### src/rtl/sar_ctrl_pkg.sv
// Shared types and helpers for the successive-approximation controller.
// The state encoding and the latency helper are used by both the RTL and
// any environment that needs to know how long a conversion takes.
package sar_ctrl_pkg;

    typedef enum logic [1:0] {
        IDLE   = 2'd0,
        SETTLE = 2'd1,
        DECIDE = 2'd2,
        FINISH = 2'd3
    } sar_state_t;

    // Extra wait added to every bit when the comparator is resynchronised.
    localparam int SYNC_STAGES = 2;

    // Edges from the start-sampling edge to the edge after which done is high.
    function automatic int sar_latency(input int n, input int settle, input bit sync);
        int per_bit;
        if (sync) begin
            per_bit = settle + SYNC_STAGES + 1;
        end else begin
            per_bit = settle + 1;
        end
        return n * per_bit + 1;
    endfunction

endpackage

### src/rtl/sar_ctrl_sync_2ff.sv
// Two-flop synchronizer for the comparator decision. Only built into the
// design when SAR_CTRL_CMP_SYNC_EN is defined, so the default build carries
// no unused module.
`ifdef SAR_CTRL_CMP_SYNC_EN
module sync_2ff (
    input  logic clk,
    input  logic rst,
    input  logic d,
    output logic q
);
    import sar_ctrl_pkg::*;

    logic meta_r;
    logic sync_r;

    // Two back-to-back flops; the first may go metastable, the second is used.
    always_ff @(posedge clk or posedge rst) begin
        if (rst) begin
            meta_r <= 1'b0;
            sync_r <= 1'b0;
        end else begin
            meta_r <= d;
            sync_r <= meta_r;
        end
    end

    assign q = sync_r;

endmodule
`endif

### src/rtl/sar_ctrl.sv
// Successive-approximation controller: drives a trial code MSB-first, waits
// for the DAC/comparator to settle, samples cmp_lt (input below trial code)
// and clears the trial bit when the input is lower.
// Build option: SAR_CTRL_CMP_SYNC_EN routes cmp_lt through a 2-flop
// synchronizer and lengthens every per-bit wait by two cycles.
module sar_ctrl #(
    parameter int N      = 8,
    parameter int SETTLE = 2
) (
    input  logic         clk,
    input  logic         rst,
    input  logic         start,
    input  logic         cmp_lt,
    output logic [N-1:0] dac_code,
    output logic         busy,
    output logic         done,
    output logic [N-1:0] result
);
    // Imported after the parameter list so the SETTLE parameter keeps its
    // name; the SETTLE state is referenced with the package scope.
    import sar_ctrl_pkg::*;

`ifdef SAR_CTRL_CMP_SYNC_EN
    localparam int WAIT_CYC = SETTLE + SYNC_STAGES;
`else
    localparam int WAIT_CYC = SETTLE;
`endif
    localparam int            CW       = $clog2(WAIT_CYC + 2);
    localparam int            IW       = $clog2(N);
    localparam logic [CW-1:0] CNT_LOAD = CW'(WAIT_CYC);
    localparam logic [IW-1:0] IDX_TOP  = IW'(N - 1);
    localparam logic [N-1:0]  MSB_CODE = {1'b1, {(N-1){1'b0}}};
    localparam sar_state_t    AFTER_TRIAL = (WAIT_CYC > 0) ? sar_ctrl_pkg::SETTLE : DECIDE;

    sar_state_t    state_r;
    sar_state_t    state_nxt_s;
    logic [N-1:0]  code_r;
    logic [N-1:0]  code_nxt_s;
    logic [IW-1:0] idx_r;
    logic [IW-1:0] idx_nxt_s;
    logic [CW-1:0] cnt_r;
    logic [CW-1:0] cnt_nxt_s;
    logic          busy_r;
    logic          busy_nxt_s;
    logic          done_r;
    logic          done_nxt_s;
    logic [N-1:0]  result_r;
    logic [N-1:0]  result_nxt_s;
    logic          cmp_use_s;

`ifdef SAR_CTRL_CMP_SYNC_EN
    sync_2ff u_cmp_sync (
        .clk (clk),
        .rst (rst),
        .d   (cmp_lt),
        .q   (cmp_use_s)
    );
`else
    assign cmp_use_s = cmp_lt;
`endif

    // State register.
    always_ff @(posedge clk or posedge rst) begin
        if (rst) begin
            state_r <= IDLE;
        end else begin
            state_r <= state_nxt_s;
        end
    end

    // Datapath and output registers; a reset aborts any conversion silently.
    always_ff @(posedge clk or posedge rst) begin
        if (rst) begin
            code_r   <= {N{1'b0}};
            idx_r    <= IDX_TOP;
            cnt_r    <= {CW{1'b0}};
            busy_r   <= 1'b0;
            done_r   <= 1'b0;
            result_r <= {N{1'b0}};
        end else begin
            code_r   <= code_nxt_s;
            idx_r    <= idx_nxt_s;
            cnt_r    <= cnt_nxt_s;
            busy_r   <= busy_nxt_s;
            done_r   <= done_nxt_s;
            result_r <= result_nxt_s;
        end
    end

    // Next-state and next-register values for the SAR sequence.
    always_comb begin
        state_nxt_s  = state_r;
        code_nxt_s   = code_r;
        idx_nxt_s    = idx_r;
        cnt_nxt_s    = cnt_r;
        busy_nxt_s   = busy_r;
        done_nxt_s   = 1'b0;
        result_nxt_s = result_r;
        case (state_r)
            IDLE: begin
                if (start) begin
                    code_nxt_s  = MSB_CODE;
                    idx_nxt_s   = IDX_TOP;
                    cnt_nxt_s   = CNT_LOAD;
                    busy_nxt_s  = 1'b1;
                    state_nxt_s = AFTER_TRIAL;
                end else begin
                    state_nxt_s = IDLE;
                end
            end
            sar_ctrl_pkg::SETTLE: begin
                // The comparator output is not trusted until the count runs out.
                if (cnt_r <= CW'(1)) begin
                    cnt_nxt_s   = {CW{1'b0}};
                    state_nxt_s = DECIDE;
                end else begin
                    cnt_nxt_s   = cnt_r - CW'(1);
                    state_nxt_s = sar_ctrl_pkg::SETTLE;
                end
            end
            DECIDE: begin
                if (cmp_use_s) begin
                    code_nxt_s[idx_r] = 1'b0;
                end else begin
                    code_nxt_s[idx_r] = code_r[idx_r];
                end
                // Bits below the index are always zero, so setting the next
                // trial bit can never carry into the resolved bits.
                if (idx_r != IW'(0)) begin
                    code_nxt_s[idx_r - IW'(1)] = 1'b1;
                    idx_nxt_s   = idx_r - IW'(1);
                    cnt_nxt_s   = CNT_LOAD;
                    state_nxt_s = AFTER_TRIAL;
                end else begin
                    state_nxt_s = FINISH;
                end
            end
            FINISH: begin
                result_nxt_s = code_r;
                done_nxt_s   = 1'b1;
                busy_nxt_s   = 1'b0;
                state_nxt_s  = IDLE;
            end
            default: begin
                busy_nxt_s  = 1'b0;
                state_nxt_s = IDLE;
            end
        endcase
    end

    assign dac_code = code_r;
    assign busy     = busy_r;
    assign done     = done_r;
    assign result   = result_r;

endmodule

### config.mk
export PLATFORM = asap7
export DESIGN_NAME = sar_ctrl
export DESIGN_NICKNAME = d
export VERILOG_FILES = /design/src/rtl/sar_ctrl_pkg.sv /design/src/rtl/sar_ctrl_sync_2ff.sv /design/src/rtl/sar_ctrl.sv
export SDC_FILE = /design/constraint.sdc
export NUM_CORES = 1
export LEC_CHECK = 0
export BUFFER_PORTS_ARGS = -buffer_cell BUFx2_ASAP7_75t_R
export CAP_MARGIN = 20
export CELL_PAD_IN_SITES_DETAIL_PLACEMENT = 0
export CELL_PAD_IN_SITES_GLOBAL_PLACEMENT = 1
export CORE_ASPECT_RATIO = 0.6
export CORE_MARGIN = 2
export CORE_UTILIZATION = 45
export CORNER = TC
export CTS_BUF_LIST = BUFx8_ASAP7_75t_R BUFx16f_ASAP7_75t_R
export DETAILED_ROUTE_END_ITERATION = 7
export GPL_TIMING_DRIVEN = 0
export HOLD_SLACK_MARGIN = 3.0
export PLACE_DENSITY_LB_ADDON = 0.1
export SYNTH_ARGS = -nofsm -noshare
export SYNTH_HDL_FRONTEND = slang
export SYNTH_SLANG_ARGS = --single-unit
### constraint.sdc
# times in ps, capacitances in fF
create_clock -name clk -period 270 [get_ports clk]
set_input_delay 81 -clock clk [delete_from_list [all_inputs] [get_ports clk]]
set_output_delay 81 -clock clk [all_outputs]
set_load 2 [all_outputs]
# ---- Word level (Yosys, flattened, before mapping)
# Cells that the tools add are included.
# Widths: inputs -> output; s select.
dict set report word_totals {
  ff_bits 25
  input_bits 4
  word_cells 59
}
dict set report classes {
  addsub 2
  order_cmp 5
  n_eq_ne 5
  n_mux 26
  n_bitwise 3
  n_reduce_logical 11
}
# operator n
set op_table {}
lappend op_table {{$mux 8} 4}
lappend op_table {{$pmux 8 s2} 1}
lappend op_table {{$mux 2} 5}
lappend op_table {{$and 8x8->8} 1}
lappend op_table {{$bwmux 8} 1}
lappend op_table {{$lt 3x4->1 const B} 2}
lappend op_table {{$not 8->8} 1}
lappend op_table {{$or 8x8->8} 1}
lappend op_table {{$pmux 2 s4} 1}
lappend op_table {{$demux 1 s3} 2}
lappend op_table {{$ge 3x1->1 const B} 2}
lappend op_table {{$mux 1} 6}
lappend op_table {{$mux 3} 2}
lappend op_table {{$pmux 2 s3} 1}
lappend op_table {{$pmux 3 s2} 1}
lappend op_table {{$reduce_and 3->1} 2}
lappend op_table {{$reduce_bool 3->1} 2}
lappend op_table {{$eq 2x2->1 const B} 2}
lappend op_table {{$ne 2x2->1 const B} 2}
lappend op_table {{$reduce_and 2->1} 2}
lappend op_table {{$reduce_bool 2->1} 2}
lappend op_table {{$bmux 1 s3} 1}
lappend op_table {{$sub 3x1->3 const B} 1}
lappend op_table {{$eq 2x1->1 const B} 1}
lappend op_table {{5 further kinds} 6}

# ---- Longest topological paths before layout
# Gate-level depths: netlist (run 1).
dict set report depth {
  depth_word 11
  depth_mapped 6
  mapped_depth_nobuf 4
}

# ---- Worst setup path after synthesis (run 1)
# OpenSTA, ideal clock, no wires.
dict set report synth_path {
  path_kind {flip-flop to flip-flop}
  startpoint {register state_r[1]}
  endpoint {register code_r[1], in the netlist dac_code[1]}
  arrival_time_ps 191.0
  required_time_ps 251.1
  setup_slack_ps 60.1
  stages_incl_launch_ff 7
  cell_sequence {DFFASRHQNx1 -> BUFx12f -> INVx8 -> BUFx12f -> AND4x2 -> AO21x1 -> OA21x2}
}
dict set report synth_via {
  elab_chain_len 3
  elab_cells_between_ends 6
}
# element line
set synth_rtl {}
lappend synth_rtl {{from (decl)} sar_ctrl.sv:35} ;# sar_state_t state_r;
lappend synth_rtl {{from (signal assigned)} sar_ctrl.sv:67} ;# state_r <= state_nxt_s;
lappend synth_rtl {{$eq 2x2->1 or $logic_not 2->1 (tied branches)} sar_ctrl.sv:99} ;# case (state_r)
lappend synth_rtl {{$reduce_bool 2->1 (no line) or $ne 2x2->1 (tied branches)} --}
lappend synth_rtl {{$reduce_and 2->1 (no line)} --}
lappend synth_rtl {{to (signal assigned)} sar_ctrl.sv:74} ;# code_r <= {N{1'b0}};
lappend synth_rtl {{to (signal assigned)} sar_ctrl.sv:81} ;# code_r <= code_nxt_s;
lappend synth_rtl {{to (decl)} sar_ctrl.sv:37} ;# logic [N-1:0] code_r;
# Several ways; a longest one is shown, not always the timed one.
# A chain may end at the register's enable or synchronous reset.

# ---- Final worst setup path (run 1)
dict set report layout_path {
  startpoint {register code_r[1], in the netlist dac_code[1]}
  endpoint {output dac_code[1]}
}
# element line
set layout_lines {}
lappend layout_lines {{to (decl)} sar_ctrl.sv:14} ;# output logic [N-1:0] dac_code,
# No word-level cell between the ends.

==> results_dict.tcl, run 1 <==
set metrics [dict create \
    status "finished, final reports clean" \
    synth_area_sq_um 18.8 \
    ios 22 \
    p_int_w 0.000329 \
    cts.clk_slew.worst_paths_ps 17 \
    post_drt_via_cell_ratio 6.20 \
    dr.first_iter.drc_count 48 \
    ant_nets 0 \
    drc 0 \
    setup_viol 0 \
    min_period_ps 241 \
    synth_top_area_share_pct 50.4 \
    die_h_microns 9.01 \
    seqPwrFrac_pct 34.9 \
    path_max_fanout 3 \
    die_x_microns 12.3 \
    avgSynthCellArea_sq_um 0.147 \
    drv_slew 0 \
    yosysSeqAreaShare_pct 50.4 \
    wl_m2_microns 152 \
    p_leak_nw 16.6 \
    grt_overflow_total 0 \
    cts-root-buf "BUFx8" \
    synthesis.yosys.warnings 1 \
    dp_cells 207 \
    cts_tree "built" \
    maxCapViolations 0 \
    ir_drop_mv 5.29 \
    period_share_pct 89.2 \
    globalplace.congestion 0.526 \
    start_util_pct 49.6 \
    diodes 0 \
    rsz0062_at_grt "no" \
    fin_cells 211 \
    cts_resized 0 \
    p_total_w 0.000533 \
    power.density_nw_per_um2 23300 \
    hp-class "flip-flop to flip-flop" \
    crit_path_end_kind "output pin" \
    rows 17 \
    wirelength_microns 356 \
    die_area_sq_um 111 \
    route.m4.wl_microns 37 \
    combPwrFrac_pct 51.8 \
    synth_seq_cells 25 \
    yosysTopAreaCell "DFFASRHQNx1" \
    worst_slew_pin_slew_ps 223 \
    ys.flop_type "DFFASRHQNx1" \
    cts_max_level 1 \
    port-buffer-count 21 \
    hold_viol 0 \
    cp-start-kind "flip-flop" \
    grt_pass1_vias 1231 \
    synth_cells 128 \
    ys_top_cells_by_count "DFFASRHQNx1, INVx1, NAND2x1" \
    cts_setup_buffers 0 \
    coreArea_sq_um 37.9 \
    track_usage_pct 4.15 \
    async_flop_share_pct 100 \
    clock-sinks 25 \
    clock_skew_ps 2.47 \
    numCtsBuffers 3 \
    routedWlPerCell_microns 1.69 \
    dp_hpwl_microns 280 \
    synth_cell_types 30 \
    finalInstanceArea_sq_um 22.9 \
    switching_share_pct 38.3 \
    hold_buffers 0 \
    path_class "flip-flop to output pin" \
    synthToLayoutAreaGrowth_pct 22.0 \
    route.m3.wl_microns 153 \
    p_sw_w 0.000204 \
    final.setup.tns_ps 0 \
    clock_latency_ps 46 \
    first_pass_iters 2 \
    via_count 1308 \
    synthTopCellsByArea "DFFASRHQNx1, NAND2x1, INVx1" \
    fmax_mhz 4150 \
    grt_max_degree 26 \
    cp_data_required_time_ps 189 \
    max_slew_margin_pct 30.4 \
    clockBufferDepth 2 \
    place_area_sq_um 22.4 \
    num-nets-final 182 \
    p_clk_share_pct 13.2 \
    arrival_ps 160 \
    grt_pass1_wl_microns 595 \
    drive_gt1_share_pct 31.1 \
]
[routing by layer]
layer / global-route usage (%) / share of wire (%) / vias to the layer above
M4: 2.20 / 10 / 14
M1: - / - / 495
M2: 10.0 / 43 / 731
M3: 7.30 / 43 / 68
M5: 0.843 / 3.7 / 0
M7: 0 / 0 / -
M6: 0 / 0 / 0
[final timing paths]
check / from / end / slack (ps) / depth (start not counted)
setup reg to reg: state_r[1] / dac_code[1] / 48 / 6
setup / recovery: dac_code[1] / dac_code[1] / 29 / 2
hold / removal: busy / busy / 58 / 1
hold reg to reg: busy / busy / 58 / 1
min in group asynchronous: rst / state_r[1] / 87 / 2
max in group asynchronous: rst / idx_r[1] / 92 / 2
[placed cells by master (no fill, tap or decap), types with 2 or more instances in the layout]
cell type	netlist	layout
AO32x1	4	4
OR4x1	2	2
BUFx12f	2	2
OR3x1	2	2
AND3x1	5	5
AND2x2	3	3
OAI21x1	3	3
NAND2x1	14	14
AND4x2	3	3
AOI211x1	2	2
NOR2x1	2	2
AND5x1	2	2
BUFx3	4	4
BUFx2	0	21
AO21x1	7	7
DFFASRHQNx1	25	25
INVx1	25	26
OA21x2	10	10
BUFx8	0	3
TIEHIx1	1	25
[area by class of cell]
| class | instances | area (sq um) |
|---|---|---|
| fillers | 219 | 15.0 |
| flip-flops and latches | 25 | 9.48 |
| multi-input cells | 68 | 6.98 |
| repair buffers | 21 | 1.53 |
| inverters | 27 | 1.30 |
| tie cells | 25 | 1.09 |
| plain buffers | 7 | 0.991 |
| well taps | 34 | 0.991 |
| clock buffers | 3 | 0.525 |
| clock inverters | 1 | 0.0437 |
[through the flow]
stage	setup slack, ps	util (%)	hold WS, ps
CTS	27.4	60.5	58.3
floorplan	60.1	-	55.0
global placement	46.2	59.0	56.9
detailed placement	43.1	59.0	58.4
global route	24.1	60.5	59.5
finish	29.2	60.5	58.0
[state kept, by name, indices dropped and copies added, names as in the netlist]
signal,cells
dac_code,8
result,8
idx_r,3
cnt_r,2
state_r,2
busy,1
done,1
[cells by family after synthesis]
family | after synthesis | synth area share [%]
other cells | 1 | 0.233
buf+inv | 34 | 12.2
compound gates | 31 | 18.4
simple gates | 37 | 18.8
flops | 25 | 50.4
[worst max-delay path, cell delays in order, from the launching register on]
cell,delay [ps]
DFFASRHQNx1,71
INVx1,19
BUFx2,24
[power by group through the flow]
stage	Clock, W	Combinational (W)	Sequential, W
finish	0.0000706	0.000276	0.000186
global route	0.0000756	0.000291	0.000189
CTS	0.0000724	0.000279	0.000186
detailed placement	0	0.000277	0.000189
global placement	0	0.000275	0.000188
floorplan	0	0.000224	0.000185
(Power assumes the default switching activity.)
==> run 2: changes to the inputs <==
Settings changed: CELL_PAD_IN_SITES_DETAIL_PLACEMENT 0 to 1.
==> results_dict.tcl, run 2 (synthesis results as in run 1) <==
set metrics [dict create \
    status "finished, final reports clean" \
    fin_util_pct 60.5 \
    switching_share_pct 38.6 \
    cts_setup_buffers 0 \
    finalInstanceArea_sq_um 22.9 \
    grt_pass1_wl_microns 621 \
    fmax_mhz 4080 \
    cp-start-kind "flip-flop" \
    startpoint "dac_code[1]" \
    worst_slew_pin_slew_ps 220 \
    cts.clk_slew.worst_paths_ps 17 \
    route.m3.wl_microns 183 \
    final.setup.tns_ps 0 \
    cts-root-buf "BUFx8" \
    grt_pass1_vias 1256 \
    worstRegToRegCells 6 \
    p_int_w 0.000329 \
    cp_data_required_time_ps 189 \
    drc 0 \
    clock_latency_ps 46 \
    combPwrFrac_pct 52.0 \
    crit_path_end_kind "output pin" \
    final_common_cell "INVx1" \
    min_period_ps 245 \
    wl_m2_microns 151 \
    start_util_pct 49.6 \
    drv_slew 0 \
    power.density_nw_per_um2 23400 \
    numCtsBuffers 3 \
    cpPeakStageDelay_ps 72 \
    holdWs_ps 57.6 \
    first_pass_iters 4 \
    cts_max_level 1 \
    hold_buffers 0 \
    p_sw_w 0.000207 \
    num-nets-final 182 \
    die_h_microns 9.01 \
    globalplace.congestion 0.526 \
    rrSetupSlack_ps 47 \
    ios 22 \
    place_area_sq_um 22.4 \
    path_class "flip-flop to output pin" \
    p_leak_nw 16.6 \
    dp_hpwl_microns 309 \
    holdCritStartpoint "busy" \
    clock_skew_ps 2.41 \
    hold_end "busy" \
    maxCapViolations 0 \
    synthToLayoutAreaGrowth_pct 22.0 \
    hold_depth 1 \
    rsz0062_at_grt "no" \
    setup_viol 0 \
    timing.rr.end "dac_code[1]" \
    drive_gt1_share_pct 31.1 \
    wirelength_microns 390 \
    routedWlPerCell_microns 1.85 \
    ant_nets 0 \
    coreArea_sq_um 37.9 \
    clockBufferDepth 2 \
    ir_drop_mv 4.76 \
    path_max_fanout 3 \
    period_share_pct 90.8 \
    clock-sinks 25 \
    rr_startpoint "state_r[1]" \
    hold_viol 0 \
    layout_common_cells "INVx1, DFFASRHQNx1, TIEHIx1" \
    grt_overflow_total 0 \
    seqPwrFrac_pct 34.9 \
    crit_family "flip-flops" \
    port-buffer-count 21 \
    cts_resized 0 \
    post_drt_via_cell_ratio 6.23 \
    slowest_stage "DFFASRHQNx1" \
    die_area_sq_um 111 \
    diodes 0 \
    die_x_microns 12.3 \
    route.m4.wl_microns 46 \
    grt_max_degree 26 \
    cts_tree "built" \
    rows 17 \
    max_slew_margin_pct 31.3 \
    track_usage_pct 4.39 \
    hp-class "flip-flop to flip-flop" \
    arrival_ps 164 \
    via_count 1315 \
    p_clk_share_pct 13.2 \
    dr.first_iter.drc_count 11 \
    worst-path-buf-inv 2 \
    fillers 288 \
    cp_cell_sequence "INVx1 -> BUFx2" \
]
run 2: cell counts in the layout (fill, tap and decap cells not counted):
No cell type changed its count.
run 2: worst register-to-register path: stages (launching register included):
cell and delay (ps):
DFFASRHQNx1 68, BUFx12f 28, INVx8 11, BUFx12f 17
AND4x2 42, AO21x1 19, OA21x2 21
run 2: power by group through the flow:
stage | combinational [W] | clock [W] | sequential, W
2_1_floorplan | 0.000224 | 0 | 0.000185
3_3_place_gp | 0.000275 | 0 | 0.000188
3_5_place_dp | 0.000279 | 0 | 0.000189
4_1_cts | 0.000281 | 0.0000722 | 0.000187
5_1_grt | 0.000293 | 0.0000750 | 0.000189
6_report | 0.000278 | 0.0000705 | 0.000187
run 2: layout make-up:
type	instances	area, sq um	area share, %
buffer	7	0.991	4.32
clock buffer	3	0.525	2.29
clock inverter	1	0.0437	0.191
inverter	27	1.30	5.66
multi-input combinational	68	6.98	30.5
sequential	25	9.48	41.3
tap	34	0.991	4.32
tie	25	1.09	4.77
timing repair buffer	21	1.53	6.68
run 2: per-layer routing:
metal / GRT usage (%) / part of all wire [%] / up-vias
M1: - / - / 495
M6: 0 / 0 / 0
M3: 8.44 / 47 / 86
M7: 0 / 0 / -
M5: 0.728 / 2.1 / 0
M4: 2.12 / 12 / 12
M2: 10.1 / 39 / 722
run 2: worst max-delay path by stage:
stage / slack (ps) / depth (start not counted) / endpoint
4_1_cts: 24 / 2 / dac_code[1]
2_1_floorplan: 60 / 6 / dac_code[1]
6_report: 25 / 2 / dac_code[1]
3_3_place_gp: 46 / 2 / idx_r[0]
5_1_grt: 22 / 2 / dac_code[1]
3_5_place_dp: 45 / 2 / idx_r[0]
run 2: metrics by stage:
step	power, W	worst slack, ps	std cells
after detailed placement	0.000469	45.0	207
after floorplan	0.000409	60.1	152
final	0.000536	25.0	211
after CTS	0.000540	23.8	211
after global placement	0.000463	46.2	207
after global routing	0.000557	21.6	211
